File: src/rtl/instr_fetch_unit_pkg.sv
// Shared definitions for the fetch front-end and the control unit that consumes
// its T/OPC/pc_bits split.
package instr_fetch_unit_pkg;

   localparam int unsigned FETCH_ADDR_W  = 32;
   localparam int unsigned FETCH_INSTR_W = 32;

   localparam int unsigned T_MSB   = 31;
   localparam int unsigned T_LSB   = 30;
   localparam int unsigned OPC_MSB = 29;
   localparam int unsigned OPC_LSB = 27;

   localparam logic [1:0] MOVEMENT     = 2'b00;
   localparam logic [1:0] LOGIC        = 2'b01;
   localparam logic [1:0] ARITHMETIC   = 2'b10;
   localparam logic [1:0] FLOW_CONTROL = 2'b11;

   localparam logic [2:0] OPC_JUMP   = 3'b000;
   localparam logic [2:0] OPC_BRANCH = 3'b001;
   localparam logic [2:0] OPC_JAL    = 3'b010;
   localparam logic [2:0] OPC_JRAL   = 3'b011;
   localparam logic [2:0] OPC_RET    = 3'b100;

   typedef enum logic [1:0] {
      ST_RUN,
      ST_DRAIN,
      ST_FAULT
   } fetch_state_e;

   typedef struct packed {
      logic [FETCH_ADDR_W-1:0]  pc;
      logic [FETCH_INSTR_W-1:0] instr;
   } fetch_entry_t;

endpackage

File: src/rtl/instr_fetch_unit_if.sv
// Redirect, instruction-memory and decode-handshake signals of the fetch unit.
// master = fetch unit side, slave = memory/decode/control side.
interface instr_fetch_unit_if
   import instr_fetch_unit_pkg::*;
#(
   parameter int unsigned ADDR_W  = FETCH_ADDR_W,
   parameter int unsigned INSTR_W = FETCH_INSTR_W
);
   logic               redirect_i;
   logic [ADDR_W-1:0]  redirect_pc_i;
   logic               imem_req_o;
   logic [ADDR_W-1:0]  imem_addr_o;
   logic               imem_gnt_i;
   logic               imem_rvalid_i;
   logic [INSTR_W-1:0] imem_rdata_i;
   logic               if_valid_o;
   logic               id_ready_i;
   logic [INSTR_W-1:0] instr_o;
   logic [1:0]         T_o;
   logic [2:0]         OPC_o;
   logic [ADDR_W-1:0]  pc_o;
   logic [1:0]         pc_bits_o;
   logic               misalign_o;

   modport master (
      input  redirect_i, redirect_pc_i, imem_gnt_i, imem_rvalid_i, imem_rdata_i, id_ready_i,
      output imem_req_o, imem_addr_o, if_valid_o, instr_o, T_o, OPC_o, pc_o, pc_bits_o, misalign_o
   );

   modport slave (
      output redirect_i, redirect_pc_i, imem_gnt_i, imem_rvalid_i, imem_rdata_i, id_ready_i,
      input  imem_req_o, imem_addr_o, if_valid_o, instr_o, T_o, OPC_o, pc_o, pc_bits_o, misalign_o
   );
endinterface

File: src/rtl/instr_fetch_unit_fetch_buffer.sv
// Synchronous FIFO with clear; used both for fetched {pc, instr} entries and
// for the per-request PC queue.
module fetch_buffer #(
   parameter int unsigned W     = 64,
   parameter int unsigned DEPTH = 2
) (
   input  logic                       clk,
   input  logic                       rst,
   input  logic                       push,
   input  logic [W-1:0]               wdata,
   input  logic                       pop,
   input  logic                       clear,
   output logic [W-1:0]               rdata,
   output logic [$clog2(DEPTH+1)-1:0] count,
   output logic                       full,
   output logic                       empty
);
   localparam int unsigned PTR_W = (DEPTH > 1) ? $clog2(DEPTH) : 1;
   localparam int unsigned CNT_W = $clog2(DEPTH + 1);
   localparam logic [PTR_W-1:0] LAST_PTR = PTR_W'(DEPTH - 1);
   localparam logic [CNT_W-1:0] FULL_CNT = CNT_W'(DEPTH);

   logic [W-1:0]     mem [DEPTH];
   logic [PTR_W-1:0] wr_ptr, rd_ptr;
   logic             do_push, do_pop;

   assign full    = (count == FULL_CNT);
   assign empty   = (count == '0);
   assign do_push = push && !full;
   assign do_pop  = pop && !empty;
   assign rdata   = mem[rd_ptr];

   function automatic logic [PTR_W-1:0] ptr_inc(input logic [PTR_W-1:0] p);
      return (p == LAST_PTR) ? '0 : p + PTR_W'(1);
   endfunction

   always_ff @(posedge clk) begin
      if (rst || clear) begin
         wr_ptr <= '0;
         rd_ptr <= '0;
         count  <= '0;
      end else begin
         if (do_push) wr_ptr <= ptr_inc(wr_ptr);
         if (do_pop)  rd_ptr <= ptr_inc(rd_ptr);
         count <= count + CNT_W'(do_push) - CNT_W'(do_pop);
      end
   end

   always_ff @(posedge clk) begin
      if (do_push && !clear) mem[wr_ptr] <= wdata;
   end

endmodule

File: src/rtl/instr_fetch_unit.sv
// Fetch front-end: issues instruction-memory requests, buffers responses and
// presents them to decode; flushes on control-unit redirects.
//
// state | meaning
// RUN   | normal fetch, responses buffered
// DRAIN | redirect pending, stale responses dropped, no requests
// FAULT | misaligned target held as a fault entry until next redirect
module instr_fetch_unit
   import instr_fetch_unit_pkg::*;
#(
   parameter int unsigned       ADDR_W   = FETCH_ADDR_W,
   parameter int unsigned       INSTR_W  = FETCH_INSTR_W,
   parameter int unsigned       DEPTH    = 2,
   parameter logic [ADDR_W-1:0] RESET_PC = '0
) (
   input logic                clk,
   input logic                rst,
   instr_fetch_unit_if.master bus
);
   localparam int unsigned CNT_W = $clog2(DEPTH + 1);
   localparam int unsigned ENT_W = ADDR_W + INSTR_W;
   localparam logic [CNT_W:0] DEPTH_L = (CNT_W + 1)'(DEPTH);

   fetch_state_e       state_q, state_d;
   logic [ADDR_W-1:0]  fetch_pc_q, fault_pc_q, req_pc, pc;
   logic [CNT_W-1:0]   drop_cnt_q, drop_cnt_d;
   logic [CNT_W-1:0]   outstanding, out_next, buf_count, occ_after;
   logic [CNT_W:0]     inflight;
   logic [ENT_W-1:0]   head;
   logic [INSTR_W-1:0] instr;
   logic               buf_full, buf_empty, pcq_full, pcq_empty;
   logic               req, issue, rsp, keep, pop, valid, misalign;

   // outstanding is the PC queue depth: one entry per issued, unanswered request
   fetch_buffer #(.W(ADDR_W), .DEPTH(DEPTH)) u_pc_queue (
      .clk(clk), .rst(rst), .push(issue), .wdata(fetch_pc_q), .pop(rsp), .clear(1'b0),
      .rdata(req_pc), .count(outstanding), .full(pcq_full), .empty(pcq_empty)
   );

   fetch_buffer #(.W(ENT_W), .DEPTH(DEPTH)) u_fetch_buffer (
      .clk(clk), .rst(rst), .push(keep), .wdata({req_pc, bus.imem_rdata_i}), .pop(pop),
      .clear(bus.redirect_i), .rdata(head), .count(buf_count), .full(buf_full), .empty(buf_empty)
   );

   assign rsp       = bus.imem_rvalid_i && !pcq_empty;
   assign pop       = !rst && (state_q == ST_RUN) && !buf_empty && bus.id_ready_i;
   assign occ_after = buf_count - CNT_W'(pop);
   assign inflight  = {1'b0, outstanding} + {1'b0, occ_after};
   assign req       = !rst && (state_q == ST_RUN) && !bus.redirect_i && !pcq_full && (inflight < DEPTH_L);
   assign issue     = req && bus.imem_gnt_i;
   assign keep      = rsp && (state_q == ST_RUN) && !bus.redirect_i && !buf_full;
   assign out_next  = outstanding + CNT_W'(issue) - CNT_W'(rsp);

   always_comb begin
      drop_cnt_d = drop_cnt_q;
      if (bus.redirect_i)
         drop_cnt_d = out_next;
      else if ((state_q != ST_RUN) && rsp && (drop_cnt_q != '0))
         drop_cnt_d = drop_cnt_q - CNT_W'(1);
   end

   always_ff @(posedge clk) begin
      if (rst) state_q <= ST_RUN;
      else     state_q <= state_d;
   end

   always_comb begin
      state_d = state_q;
      if (bus.redirect_i) begin
         if (bus.redirect_pc_i[1:0] != 2'b00) state_d = ST_FAULT;
         else if (out_next != '0)             state_d = ST_DRAIN;
         else                                 state_d = ST_RUN;
      end else if ((state_q == ST_DRAIN) && (drop_cnt_d == '0)) begin
         state_d = ST_RUN;
      end
   end

   always_ff @(posedge clk) begin
      if (rst) begin
         fetch_pc_q <= RESET_PC;
         fault_pc_q <= '0;
         drop_cnt_q <= '0;
      end else begin
         drop_cnt_q <= drop_cnt_d;
         if (bus.redirect_i) begin
            fetch_pc_q <= bus.redirect_pc_i;
            fault_pc_q <= bus.redirect_pc_i;
         end else if (issue) begin
            fetch_pc_q <= fetch_pc_q + ADDR_W'(4);
         end
      end
   end

   always_comb begin
      valid    = 1'b0;
      misalign = 1'b0;
      instr    = '0;
      pc       = '0;
      if (!rst) begin
         case (state_q)
            ST_RUN: begin
               if (!buf_empty) begin
                  valid = 1'b1;
                  instr = head[INSTR_W-1:0];
                  pc    = head[ENT_W-1:INSTR_W];
               end
            end
            ST_FAULT: begin
               valid    = 1'b1;
               misalign = 1'b1;
               pc       = fault_pc_q;
            end
            default: ;
         endcase
      end
      bus.imem_req_o  = req;
      bus.imem_addr_o = fetch_pc_q;
      bus.if_valid_o  = valid;
      bus.misalign_o  = misalign;
      bus.instr_o     = instr;
      bus.T_o         = instr[T_MSB:T_LSB];
      bus.OPC_o       = instr[OPC_MSB:OPC_LSB];
      bus.pc_o        = pc;
      bus.pc_bits_o   = pc[1:0];
   end

endmodule

File: src/flat_wrapper.sv
// flat-port wrapper written by rule: the top's interface ports become plain ports
module instr_fetch_unit_flat import instr_fetch_unit_pkg::*;
#(
   parameter int unsigned       ADDR_W   = FETCH_ADDR_W,
   parameter int unsigned       INSTR_W  = FETCH_INSTR_W,
   parameter int unsigned       DEPTH    = 2,
   parameter logic [ADDR_W-1:0] RESET_PC = '0
)
  (clk, rst, bus_redirect_i, bus_redirect_pc_i, bus_imem_gnt_i, bus_imem_rvalid_i, bus_imem_rdata_i, bus_id_ready_i, bus_imem_req_o, bus_imem_addr_o, bus_if_valid_o, bus_instr_o, bus_T_o, bus_OPC_o, bus_pc_o, bus_pc_bits_o, bus_misalign_o);
  instr_fetch_unit_if #(.ADDR_W(ADDR_W), .INSTR_W(INSTR_W)) bus_i ();
  input logic clk;
  input logic rst;
  input wire logic [$bits(bus_i.redirect_i)-1:0] bus_redirect_i;
  input wire logic [$bits(bus_i.redirect_pc_i)-1:0] bus_redirect_pc_i;
  input wire logic [$bits(bus_i.imem_gnt_i)-1:0] bus_imem_gnt_i;
  input wire logic [$bits(bus_i.imem_rvalid_i)-1:0] bus_imem_rvalid_i;
  input wire logic [$bits(bus_i.imem_rdata_i)-1:0] bus_imem_rdata_i;
  input wire logic [$bits(bus_i.id_ready_i)-1:0] bus_id_ready_i;
  output wire logic [$bits(bus_i.imem_req_o)-1:0] bus_imem_req_o;
  output wire logic [$bits(bus_i.imem_addr_o)-1:0] bus_imem_addr_o;
  output wire logic [$bits(bus_i.if_valid_o)-1:0] bus_if_valid_o;
  output wire logic [$bits(bus_i.instr_o)-1:0] bus_instr_o;
  output wire logic [$bits(bus_i.T_o)-1:0] bus_T_o;
  output wire logic [$bits(bus_i.OPC_o)-1:0] bus_OPC_o;
  output wire logic [$bits(bus_i.pc_o)-1:0] bus_pc_o;
  output wire logic [$bits(bus_i.pc_bits_o)-1:0] bus_pc_bits_o;
  output wire logic [$bits(bus_i.misalign_o)-1:0] bus_misalign_o;
  assign bus_i.redirect_i = bus_redirect_i;
  assign bus_i.redirect_pc_i = bus_redirect_pc_i;
  assign bus_i.imem_gnt_i = bus_imem_gnt_i;
  assign bus_i.imem_rvalid_i = bus_imem_rvalid_i;
  assign bus_i.imem_rdata_i = bus_imem_rdata_i;
  assign bus_i.id_ready_i = bus_id_ready_i;
  assign bus_imem_req_o = bus_i.imem_req_o;
  assign bus_imem_addr_o = bus_i.imem_addr_o;
  assign bus_if_valid_o = bus_i.if_valid_o;
  assign bus_instr_o = bus_i.instr_o;
  assign bus_T_o = bus_i.T_o;
  assign bus_OPC_o = bus_i.OPC_o;
  assign bus_pc_o = bus_i.pc_o;
  assign bus_pc_bits_o = bus_i.pc_bits_o;
  assign bus_misalign_o = bus_i.misalign_o;
  instr_fetch_unit #(.ADDR_W(ADDR_W), .INSTR_W(INSTR_W), .DEPTH(DEPTH), .RESET_PC(RESET_PC)) u_core (.clk(clk), .rst(rst), .bus(bus_i));
endmodule
File: config.mk
export PLATFORM = asap7
export DESIGN_NAME = instr_fetch_unit_flat
export DESIGN_NICKNAME = d
export VERILOG_FILES = /design/src/rtl/instr_fetch_unit_pkg.sv /design/src/rtl/instr_fetch_unit_if.sv /design/src/rtl/instr_fetch_unit_fetch_buffer.sv /design/src/rtl/instr_fetch_unit.sv /design/src/flat_wrapper.sv
export SDC_FILE = /design/constraint.sdc
export NUM_CORES = 1
export LEC_CHECK = 0
export ABC_AREA = 1
export BUFFER_PORTS_ARGS = -buffer_cell BUFx2_ASAP7_75t_R
export CAP_MARGIN = 20
export CELL_PAD_IN_SITES_DETAIL_PLACEMENT = 1
export CELL_PAD_IN_SITES_GLOBAL_PLACEMENT = 2
export CORE_MARGIN = 1
export CORE_UTILIZATION = 38
export CORNER = TC
export DETAILED_ROUTE_END_ITERATION = 8
export PLACE_DENSITY = 0.93
export SETUP_SLACK_MARGIN = 2.0
export SYNTH_ARGS = -nofsm -noshare
export SYNTH_HDL_FRONTEND = slang
export SYNTH_SLANG_ARGS = --single-unit
File: constraint.sdc
# times in ps, capacitances in fF
create_clock -name clk -period 415 [get_ports clk]
set_input_delay 0 -clock clk [delete_from_list [all_inputs] [get_ports clk]]
set_output_delay 0 -clock clk [all_outputs]
set_load 0.5 [all_outputs]
==> summary.txt, run 1 <==
aggregate global routing overflow - 0
setup repair after global routing missed its margin - false
DR iter-0 viols - 295
final layout net count - 1942
clock-pin transition on the worst setup and hold timing paths - 18 ps
vertical die dimension - 23.79 microns
Filler Cells Inserted - 3211
final-report max-slew violation count - 0
wire length per cell - 2.307 microns
average footprint of a synthesized cell - 0.1264 sq um
number of nets with antenna violations after detailed routing - 0
worst slack after detailed placement - 41.38 ps
endpoints failing setup - 0
endpoints failing hold - 0
Leakage - 0.2012 uW
sum of net half-perimeters after detailed placement - 2881 microns
area taken by multi-input logic gates - 88.31 sq um
DRT Pass-1 Iters - 3
setup slack of the most critical reg-to-reg path - 18 ps
worst slew margin relative to its limit - 30.86%
count of distinct cell types in the synthesized netlist - 35
share of the synthesized area in the top cell type - 43.65%
number of primary I/O pins - 176
IR Drop Worst-Case VDD - 0.006034 V
count of antenna diodes in the layout - 0
power density normalized to cell area - 10540 mW/mm^2
portion of total power attributed to sequential cells - 50.7%
number of global-route vias before repair - 13810
P_sw - 642.1 uW
Synth-to-Final Area Change - 24.11%
accumulated negative setup slack - 0 ps
maximum fanout encountered on the critical timing path - 5
flip-flop and latch count after synthesis - 270
most area-consuming cells after synthesis - DFFHQNx1_ASAP7_75t_R 44%, NOR2x1_ASAP7_75t_R 16%, AO21x1_ASAP7_75t_R 12%
outcome - finished, final reports clean
Avg Vias per Cell - 6.803
total core area - 468.9 sq um
slack of the critical path - 18.48 ps
final weighted congestion in routability-driven placement - 0.5426
top_reg_cell synth - DFFHQNx1_ASAP7_75t_R
Net Sw Frac - 27.21%
cell type contributing the most total cell area after synthesis - DFFHQNx1_ASAP7_75t_R
Yosys warning total - 1
leading cell type in the layout, fill and taps excluded - BUFx2_ASAP7_75t_R
fraction of layout instances using a drive strength above 1 - 34.77%
Mapped Nets - 1497
overall routing resource usage - 9.984%
Clk Tree Root Cell - BUFx8_ASAP7_75t_R
proportion of synthesized flip-flops having asynchronous set or reset - 0%
share of total power in combinational logic - 22.8%
Port-buffer cells - 175
worst min-delay path category - input pin to flop
Die W - 23.79 microns
part of the cycle the worst path needs - 95.55%
Die Area - 565.8 sq um
CTS H-Tree Depth - 1
shortest period the worst path allows - 396.5 ps
row cnt - 80
internal cell power - 1717 uW
number of cells produced by synthesis - 1427
clock tree buffer depth - 3
commonest cells after routing, fill and taps aside - 498 x BUFx2_ASAP7_75t_R, 321 x NOR2x1_ASAP7_75t_R, 268 x DFFHQNx1_ASAP7_75t_R
initial core utilization - 38.47%
Clock Sink Count - 270
Hold Path Depth - 6
Max Clock Skew - 9.054 ps
Post-Syn Area - 180.4 sq um
DRC violation count after routing - 0
clock tree from TritonCTS - done
Sequential cell area - 78.78 sq um
via total after detailed routing - 13890
worst-skew pair later-pin latency - 88 ps
highest attainable clock frequency - 2522 MHz
maximum number of pins on one net before global-route repair - 79
first-pass GRT wire length - 7309 microns
final WL - 4708 microns
arrival time reported for the critical path endpoint - 472 ps
slew at the pin with the worst max-slew slack - 221.3 ps
class of the most critical setup path - flop to flop
Overall Power - 2360 uW
reported max-cap violation count - 0
kind of end point of the critical path - flop
Clk pwr share - 26.5%
CTS buffer count - 17
Worst Reg2Reg Path Length in Cells - 12
fraction of the yosys area taken by sequential cells - 43.65%
Data required, critical path - 490 ps
crit path launch type - flop
-- repair_timing --
| action | CTS | global route |
|---|---|---|
| hold buffers | 323 | 0 |
| setup buffers | 0 | 0 |
| hold endpoints to repair | 140 | 0 |
| setup endpoints to repair | 0 | 23 |
| gates resized for setup | 0 | 2 |
-- layout make-up --
class                           count  share of cell area, %
Multi-Input combinational cell    927                  39.45
Sequential cell                   270                  35.19
Timing Repair Buffer              522                  17.46
Clock buffer                       21                  2.814
Inverter                          134                  2.664
Tap cell                          160                  2.084
Clock inverter                      7                 0.3387
-- logic make-up after synthesis --
family | Yosys count | share of synthesized area (%)
simple gates | 495 | 24.83
compound gates | 424 | 23.41
flops | 270 | 43.65
buf+inv | 230 | 7.388
xor+xnor | 8 | 0.7194
-- flip-flops by register name (all words and copies together), names as in the netlist, named ones only --
register and cells:
u_core.u_pc_queue.count 2, u_core.fault_pc_q 32, u_core.u_pc_queue.rd_ptr 1, u_core.u_pc_queue.mem 64, u_core.u_fetch_buffer.mem 128, u_core.u_fetch_buffer.wr_ptr 1, u_core.drop_cnt_q 2, u_core.bus.imem_addr_o 32
u_core.u_fetch_buffer.count 2, u_core.u_pc_queue.wr_ptr 1, u_core.state_q 2, u_core.u_fetch_buffer.rd_ptr 1
-- Yosys cell counts (13+ instances only) --
cell type / n
AND3x1_ASAP7_75t_R: 23
AOI21x1_ASAP7_75t_R: 30
AO22x1_ASAP7_75t_R: 33
AND2x2_ASAP7_75t_R: 26
AO32x1_ASAP7_75t_R: 37
NAND2x1_ASAP7_75t_R: 96
BUFx2_ASAP7_75t_R: 87
NOR2x1_ASAP7_75t_R: 321
OA21x2_ASAP7_75t_R: 55
OAI21x1_ASAP7_75t_R: 13
INVx1_ASAP7_75t_R: 131
AO21x1_ASAP7_75t_R: 248
DFFHQNx1_ASAP7_75t_R: 270
-- critical path: stages (launching register included) --
cell                  delay, ps
DFFHQNx1_ASAP7_75t_R         68
NOR2x1_ASAP7_75t_R           23
AND2x2_ASAP7_75t_R           27
NAND2x1_ASAP7_75t_R          21
NOR2x1_ASAP7_75t_R           27
AND3x1_ASAP7_75t_R           31
NAND3x1_ASAP7_75t_R          32
NOR2x1_ASAP7_75t_R           37
NAND3x1_ASAP7_75t_R          29
NOR2x1_ASAP7_75t_R           19
OR3x1_ASAP7_75t_R            32
AOI21x1_ASAP7_75t_R          13
BUFx2_ASAP7_75t_R            22
-- power groups by stage --
stage / combinational (uW) / clock, uW / sequential, uW
CTS: 532 / 631 / 1200
finish: 538 / 626 / 1200
floorplan: 398 / 0 / 1210
detailed placement: 452 / 0 / 1220
global placement: 442 / 0 / 1220
global route: 569 / 655 / 1200
-- path summary, 6_finish.rpt --
| path | from | endpoint |
|---|---|---|
| max reg2reg | u_core.bus.imem_addr_o[2] | u_core.bus.imem_addr_o[25] |
| max | u_core.bus.imem_addr_o[2] | u_core.bus.imem_addr_o[25] |
| min reg2reg | u_core.fault_pc_q[20] | u_core.fault_pc_q[20] |
| min | bus_imem_rdata_i[1] | u_core.u_fetch_buffer.mem[0][1] |
-- routing by layer --
metal,track usage [%],routed length (microns)
M5,1.597,126
M2,23.10,1832
M6,0,0
M4,2.159,411
M7,0,0
M3,21.42,2338
-- metrics by stage --
| step | std cells | instance area (sq um) | util (%) | hold WS, ps |
|---|---|---|---|---|
| detailed placement | 1690 | 193.2 | 41.21 | 26.59 |
| global placement | 1690 | 193.2 | 41.21 | 26.32 |
| floorplan | 1427 | 180.4 | - | 4.542 |
| CTS | 2041 | 223.8 | 47.73 | 0.2063 |
| global route | 2041 | 223.8 | 47.74 | 0.1910 |
| finish | 2041 | 223.8 | 47.74 | 2.473 |
No activity file was read; power rests on OpenSTA's default activity.
==> run 2: changes to the inputs <==
CORE_ASPECT_RATIO = 1.4   (was default)
PLACE_DENSITY = 0.8   (was 0.93)
==> run 2 against run 1 <==
Net effect:
- sequential share of layout area shrank 0.12 points
- clock power shrank 5.4%
- total power shrank 2.1%
- worst setup slack gained 5.4 ps
- via count shrank 1.8%
- register-to-register slack gained 5 ps
- routed wire length shrank 3.4%
- cell count grew 1.3%
- sequential power is essentially flat
- critical path type unchanged
- critical endpoint unchanged
- highest routed layer unchanged
==> summary.txt, run 2 (synthesis gave the netlist of run 1 again) <==
Data required, critical path - 489 ps (was 490 ps)
vertical die dimension - 27.78 microns (was 23.79 microns)
destination of the worst hold path - u_core.u_fetch_buffer.mem[0][29] (was u_core.u_fetch_buffer.mem[0][1])
reported max-cap violation count - 0 (unchanged)
commonest cells after routing, fill and taps aside - 488 x BUFx2_ASAP7_75t_R, 320 x NOR2x1_ASAP7_75t_R, 268 x DFFHQNx1_ASAP7_75t_R (was 498 x BUFx2_ASAP7_75t_R, 321 x NOR2x1_ASAP7_75t_R, 268 x DFFHQNx1_ASAP7_75t_R)
CTS buffer count - 16 (was 17)
internal cell power - 1695 uW (was 1717 uW)
worst min-delay path category - input pin to flop (unchanged)
DRT Pass-1 Iters - 3 (unchanged)
initial core utilization - 38.30% (was 38.47%)
Die Area - 567.0 sq um (was 565.8 sq um)
sum of net half-perimeters after detailed placement - 2966 microns (was 2881 microns)
CP cell instances - NOR2x1 > AND2x2 > NAND2x1 > NOR2x1 > AND3x1 > NAND3x1 > NOR2x2 > NAND3x1 > NOR2x1 > OR3x1 > AOI21x1 > BUFx2 (was NOR2x1 > AND2x2 > NAND2x1 > NOR2x1 > AND3x1 > NAND3x1 > NOR2x1 > NAND3x1 > NOR2x1 > OR3x1 > AOI21x1 > BUFx2)
routing layer with the top usage in global route - M3 (was M2)
wire length per cell - 2.200 microns (was 2.307 microns)
placed instance area - 194.8 sq um (was 193.2 sq um)
Hold Path Depth - 6 (unchanged)
endpoints failing setup - 0 (unchanged)
CTS H-Tree Depth - 1 (unchanged)
count of antenna diodes in the layout - 0 (unchanged)
Clock Sink Count - 270 (unchanged)
setup repair after global routing missed its margin - false (unchanged)
aggregate global routing overflow - 0 (unchanged)
final layout net count - 1938 (was 1942)
IR Drop Worst-Case VDD - 0.003146 V (was 0.006034 V)
final-report max-slew violation count - 0 (unchanged)
power density normalized to cell area - 10290 mW/mm^2 (was 10540 mW/mm^2)
grt M4 use - 2.120% (was 2.159%)
Filler Cells Inserted - 3213 (was 3211)
crit path launch type - flop (unchanged)
Clk pwr share - 25.6% (was 26.5%)
final design area excluding fillers - 224.6 sq um (was 223.8 sq um)
Worst Hold Launch - bus_imem_rdata_i[29] (was bus_imem_rdata_i[1])
total core area - 470.9 sq um (was 468.9 sq um)
arrival time reported for the critical path endpoint - 465 ps (was 472 ps)
Worst Reg2Reg Path Length in Cells - 12 (unchanged)
setup slack of the most critical reg-to-reg path - 24 ps (was 18 ps)
Placed Cells incl. Taps - 1724 (was 1690)
part of the cycle the worst path needs - 94.25% (was 95.55%)
number of nets with antenna violations after detailed routing - 0 (unchanged)
Largest stage delay, worst path - 68 ps (about the same)
clock-pin transition on the worst setup and hold timing paths - 20 ps (was 18 ps)
count of cell instances traversed by the critical path - 12 (unchanged)
Sequential cell area - 78.78 sq um (unchanged)
Clk Tree Root Cell - BUFx8_ASAP7_75t_R (unchanged)
DR iter-0 viols - 244 (was 295)
maximum number of pins on one net before global-route repair - 69 (was 79)
shortest period the worst path allows - 391.2 ps (was 396.5 ps)
via total after detailed routing - 13640 (was 13890)
Global Route M3 Usage - 21.66% (was 21.42%)
Max Clock Skew - 9.308 ps (was 9.054 ps)
Critical Path Slowest Stage Cell - DFFHQNx1_ASAP7_75t_R (unchanged)
row cnt - 95 (was 80)
kind of end point of the critical path - flop (unchanged)
highest attainable clock frequency - 2557 MHz (was 2522 MHz)
P_sw - 615.9 uW (was 642.1 uW)
cell class contributing the biggest share of worst-path delay - simple AND/OR/NAND/NOR gates (unchanged)
worst reg2reg path endpoint - u_core.bus.imem_addr_o[25] (unchanged)
leading registers by flop count - u_core.u_fetch_buffer.mem (128), u_core.u_pc_queue.mem (64) (unchanged)
Port-buffer cells - 175 (unchanged)
Net Sw Frac - 26.65% (was 27.21%)
M2 capacity usage during global routing - 21.16% (was 23.10%)
accumulated negative setup slack - 0 ps (unchanged)
CP Buf/Inv Count - 1 (unchanged)
start of the worst register-to-register path - u_core.bus.imem_addr_o[2] (unchanged)
first-pass GRT wire length - 7040 microns (was 7309 microns)
share of total power in combinational logic - 22.7% (was 22.8%)
clock tree from TritonCTS - done (unchanged)
Die W - 20.41 microns (was 23.79 microns)
Leakage - 0.2030 uW (was 0.2012 uW)
number of global-route vias before repair - 13560 (was 13810)
Critical Path Most Common Cell - NOR2x1_ASAP7_75t_R (unchanged)
outcome - finished, final reports clean (unchanged)
non-filler cells in the finished layout - 2067 (was 2041)
number of flip-flops under the largest register name - 128 (unchanged)
final WL - 4547 microns (was 4708 microns)
final weighted congestion in routability-driven placement - 0.5344 (was 0.5426)
area taken by multi-input logic gates - 88.43 sq um (was 88.31 sq um)
worst-skew pair later-pin latency - 87 ps (was 88 ps)
clock tree buffer depth - 3 (unchanged)
largest register by flop count - u_core.u_fetch_buffer.mem (unchanged)
maximum fanout encountered on the critical timing path - 5 (unchanged)
number of primary I/O pins - 176 (unchanged)
DRC violation count after routing - 0 (unchanged)
portion of total power attributed to sequential cells - 51.7% (was 50.7%)
worst slew margin relative to its limit - 37.68% (was 30.86%)
overall routing resource usage - 9.648% (was 9.984%)
fraction of layout instances using a drive strength above 1 - 34.68% (was 34.77%)
Synth-to-Final Area Change - 24.54% (was 24.11%)
class of the most critical setup path - flop to flop (unchanged)
slew at the pin with the worst max-slew slack - 199.4 ps (was 221.3 ps)
leading cell type in the layout, fill and taps excluded - BUFx2_ASAP7_75t_R (unchanged)
Avg Vias per Cell - 6.597 (was 6.803)
endpoints failing hold - 0 (unchanged)
[run 2: changes by cell type in the layout (fill, tap and decap cells not counted), sizes merged]
cell,previous run,this run
INV,141,136
BUF,543,544
[run 2: how the worst max path moves through the flow]
stage / slack, ps / startpoint / endpoint
final: 24 / u_core.bus.imem_addr_o[2] / u_core.bus.imem_addr_o[25]
after global routing: 8 / u_core.state_q[1] / bus_pc_o[0]
after CTS: 13 / u_core.state_q[1] / bus_pc_bits_o[0]
after detailed placement: 38 / u_core.bus.imem_addr_o[2] / u_core.bus.imem_addr_o[25]
after global placement: 46 / u_core.bus.imem_addr_o[2] / u_core.bus.imem_addr_o[25]
after floorplan: 63 / u_core.state_q[1] / u_core.u_pc_queue.mem[1][21]
[run 2: worst reg2reg max path: cells and delay by family, from the launching register on]
| kind | cells | stage delay [ps] |
|---|---|---|
| DFF | 1 | 68 |
| AOI/OAI and AO/OA | 1 | 12 |
| and+or+nand+nor | 10 | 277 |
| buffers and inverters | 1 | 20 |
[run 2: layout make-up]
cell class	instances	area share (%)
Clock inverter	2	0.07789
Tap cell	190	2.466
Multi-Input combinational cell	927	39.37
Sequential cell	270	35.07
Timing Repair Buffer	519	17.54
Clock buffer	25	2.830
Inverter	134	2.655
[run 2: timing repair]
item / CTS / global route
hold endpoints to repair: 140 / 0
pin swaps: 0 / 1
hold buffers: 311 / 0
resized for setup: 1 / 3
setup buffers: 0 / 5
setup endpoints to repair: 1 / 12
[run 2: metrics by stage]
step | util (%) | worst slack, ps | hold WS (ps) | power [uW]
CTS | 47.58 | 12.99 | 0.3706 | 2319
floorplan | - | 63.43 | 4.542 | 1607
finish | 47.70 | 23.84 | 1.105 | 2311
global route | 47.70 | 8.226 | 0.6442 | 2379
detailed placement | 41.37 | 37.74 | 25.93 | 1672
global placement | 41.37 | 45.69 | 26.36 | 1663
[run 2: metal layers]
metal  up-vias  routed length [microns]
M7           -                        0
M6           0                        0
M5           0                       83
M4          83                      321
M3         532                     2353
M2        7495                     1789
M1        5527                        -
[run 2: power by group through the flow]
stage               sequential [uW]  combinational (uW)  clock [uW]
CTS                            1200                 521         601
finish                         1190                 524         592
detailed placement             1220                 451           0
global route                   1200                 554         621
global placement               1220                 444           0
floorplan                      1210                 398           0
==> run 3: changes to the inputs <==
CORE_UTILIZATION = 39   (was 38)
CTS_BUF_LIST = BUFx2_ASAP7_75t_R BUFx4_ASAP7_75t_R BUFx8_ASAP7_75t_R   (was default)
PLACE_DENSITY = 0.81   (was 0.8)
==> run 3 against run 2 <==
Net effect:
- combinational power grew 2%
- sequential cell count is the same
- sequential power hardly changed
- via count grew 2.6%
- cell count up 1.1%
- core utilization grew 1.7 points
- die area fell by 2.4%
- global-route usage rose by 0.38 points
==> summary.txt, run 3 (synthesis gave the netlist of run 1 again) <==
outcome - finished, final reports clean (unchanged)
share of total power in combinational logic - 22.9% (was 22.7%)
M2 capacity usage during global routing - 22.57% (was 21.16%)
Clk Tree Root Cell - BUFx8_ASAP7_75t_R (unchanged)
Die W - 20.18 microns (was 20.41 microns)
Leakage - 0.2003 uW (was 0.2030 uW)
clock-pin transition on the worst setup and hold timing paths - 15 ps (was 20 ps)
worst-skew pair later-pin latency - 87 ps (about the same)
final-report max-slew violation count - 0 (unchanged)
endpoints failing setup - 0 (unchanged)
DRC violation count after routing - 0 (unchanged)
initial core utilization - 39.59% (was 38.30%)
first-pass GRT wire length - 7251 microns (was 7040 microns)
non-filler cells in the finished layout - 2090 (was 2067)
final WL - 4654 microns (was 4547 microns)
number of primary I/O pins - 176 (unchanged)
Max Clock Skew - 5.450 ps (was 9.308 ps)
number of nets with antenna violations after detailed routing - 0 (unchanged)
fraction of layout instances using a drive strength above 1 - 35.56% (was 34.68%)
count of antenna diodes in the layout - 0 (unchanged)
number of global-route vias before repair - 13860 (was 13560)
power density normalized to cell area - 10390 mW/mm^2 (was 10290 mW/mm^2)
final weighted congestion in routability-driven placement - 0.5513 (was 0.5344)
number of flip-flops under the largest register name - 128 (unchanged)
Die Area - 553.7 sq um (was 567.0 sq um)
via total after detailed routing - 13990 (was 13640)
highest attainable clock frequency - 2576 MHz (was 2557 MHz)
sum of net half-perimeters after detailed placement - 2877 microns (was 2966 microns)
final layout net count - 1952 (was 1938)
clock tree from TritonCTS - done (unchanged)
CTS buffer count - 31 (was 16)
leading registers by flop count - u_core.u_fetch_buffer.mem (128), u_core.u_pc_queue.mem (64) (unchanged)
endpoints failing hold - 0 (unchanged)
Critical Path Slowest Stage Cell - DFFHQNx3_ASAP7_75t_R (was DFFHQNx1_ASAP7_75t_R)
internal cell power - 1718 uW (was 1695 uW)
clock tree buffer depth - 3 (unchanged)
maximum fanout encountered on the critical timing path - 31 (was 5)
slack of the critical path - 26.87 ps (was 23.84 ps)
overall routing resource usage - 10.03% (was 9.648%)
total core area - 455.6 sq um (was 470.9 sq um)
part of the cycle the worst path needs - 93.52% (was 94.25%)
cell class contributing the biggest share of worst-path delay - buffers and inverters (was simple AND/OR/NAND/NOR gates)
grt M4 use - 1.800% (was 2.120%)
worst slack after detailed placement - 46.61 ps (was 37.74 ps)
crit path launch type - flop (unchanged)
accumulated negative setup slack - 0 ps (unchanged)
aggregate global routing overflow - 0 (unchanged)
worst min-delay path category - input pin to flop (unchanged)
Port-buffer cells - 175 (unchanged)
maximum number of pins on one net before global-route repair - 68 (was 69)
CP Buf/Inv Count - 3 (was 1)
largest register by flop count - u_core.u_fetch_buffer.mem (unchanged)
Placed Cells incl. Taps - 1716 (was 1724)
DR iter-0 viols - 211 (was 244)
P_sw - 621.3 uW (was 615.9 uW)
Avg Vias per Cell - 6.694 (was 6.597)
Clock Sink Count - 270 (unchanged)
row cnt - 93 (was 95)
IR Drop Worst-Case VDD - 0.002718 V (was 0.003146 V)
shortest period the worst path allows - 388.1 ps (was 391.2 ps)
portion of total power attributed to sequential cells - 51.2% (was 51.7%)
Global Route M3 Usage - 22.13% (was 21.66%)
commonest cells after routing, fill and taps aside - 508 x BUFx2_ASAP7_75t_R, 321 x NOR2x1_ASAP7_75t_R, 268 x DFFHQNx1_ASAP7_75t_R (was 488 x BUFx2_ASAP7_75t_R, 320 x NOR2x1_ASAP7_75t_R, 268 x DFFHQNx1_ASAP7_75t_R)
arrival time reported for the critical path endpoint - 388 ps (was 465 ps)
placed instance area - 194.1 sq um (was 194.8 sq um)
Clk pwr share - 26.0% (was 25.6%)
Net Sw Frac - 26.56% (was 26.65%)
class of the most critical setup path - flop to output pin (was flop to flop)
vertical die dimension - 27.45 microns (was 27.78 microns)
worst slew margin relative to its limit - 37.12% (was 37.68%)
CTS H-Tree Depth - 1 (unchanged)
routing layer with the top usage in global route - M2 (was M3)
DRT Pass-1 Iters - 4 (was 3)
setup repair after global routing missed its margin - false (unchanged)
CP cell instances - INVx3 > BUFx6f > NOR2x1 > OA21x2 > BUFx2 (was NOR2x1 > AND2x2 > NAND2x1 > NOR2x1 > AND3x1 > NAND3x1 > NOR2x2 > NAND3x1 > NOR2x1 > OR3x1 > AOI21x1 > BUFx2)
Largest stage delay, worst path - 104 ps (was 68 ps)
leading cell type in the layout, fill and taps excluded - BUFx2_ASAP7_75t_R (unchanged)
wire length per cell - 2.227 microns (was 2.200 microns)
final design area excluding fillers - 225.2 sq um (was 224.6 sq um)
slew at the pin with the worst max-slew slack - 201.2 ps (was 199.4 ps)
reported max-cap violation count - 0 (unchanged)
kind of end point of the critical path - output pin (was flop)
Synth-to-Final Area Change - 24.83% (was 24.54%)
Data required, critical path - 415 ps (was 489 ps)
[run 3: cell type report]
type                       instances  area (sq um)
fill                            3215         230.4
multi-input combinational        927         88.31
sequential                       270         78.78
timing repair buffer             518         38.90
clock buffer                      51         7.494
inverter                         134         5.963
tap                              186         5.424
clock inverter                     4        0.2916
[run 3: what timing repair did]
action                     4_1_cts  5_1_grt
setup buffers                    0        0
gates resized for setup          0        2
hold endpoints to repair       140        1
setup endpoints to repair        0       21
hold buffers                   318        1
[run 3: through the flow]
step                      power [uW]  utilization [%]  hold WS [ps]
final                           2339            49.42         3.973
after global routing            2411            49.42         1.028
after CTS                       2339            49.40      0.001887
after detailed placement        1670            42.60         26.22
after global placement          1662            42.60         25.59
after floorplan                 1607                -         4.542
[run 3: worst paths after layout]
check | cells past startpoint | to | startpoint | slack, ps
min reg2reg | 2 | u_core.fault_pc_q[11] | u_core.fault_pc_q[11] | 66
max reg2reg | 9 | u_core.u_fetch_buffer.mem[0][6] | u_core.u_pc_queue.count[0] | 32
min | 6 | u_core.u_pc_queue.count[0] | bus_imem_gnt_i | 4
max | 5 | bus_instr_o[21] | flop | 27
[run 3: tightest hold or removal path: cells and delay by family]
kind | cells | cell delay (ps)
compound gates | 1 | 9
buf+inv | 2 | 40
simple gates | 3 | 52
[run 3: power groups by stage]
stage | clock (uW) | sequential, uW | combinational, uW
finish | 607 | 1200 | 535
global route | 640 | 1210 | 564
CTS | 615 | 1200 | 528
detailed placement | 0 | 1220 | 450
global placement | 0 | 1220 | 444
floorplan | 0 | 1210 | 398
[run 3: layer usage]
| layer | wire length (microns) | vias to the layer above |
|---|---|---|
| M7 | 0 | - |
| M1 | - | 5567 |
| M6 | 0 | 0 |
| M5 | 108 | 0 |
| M2 | 1874 | 7762 |
| M3 | 2364 | 556 |
| M4 | 306 | 106 |
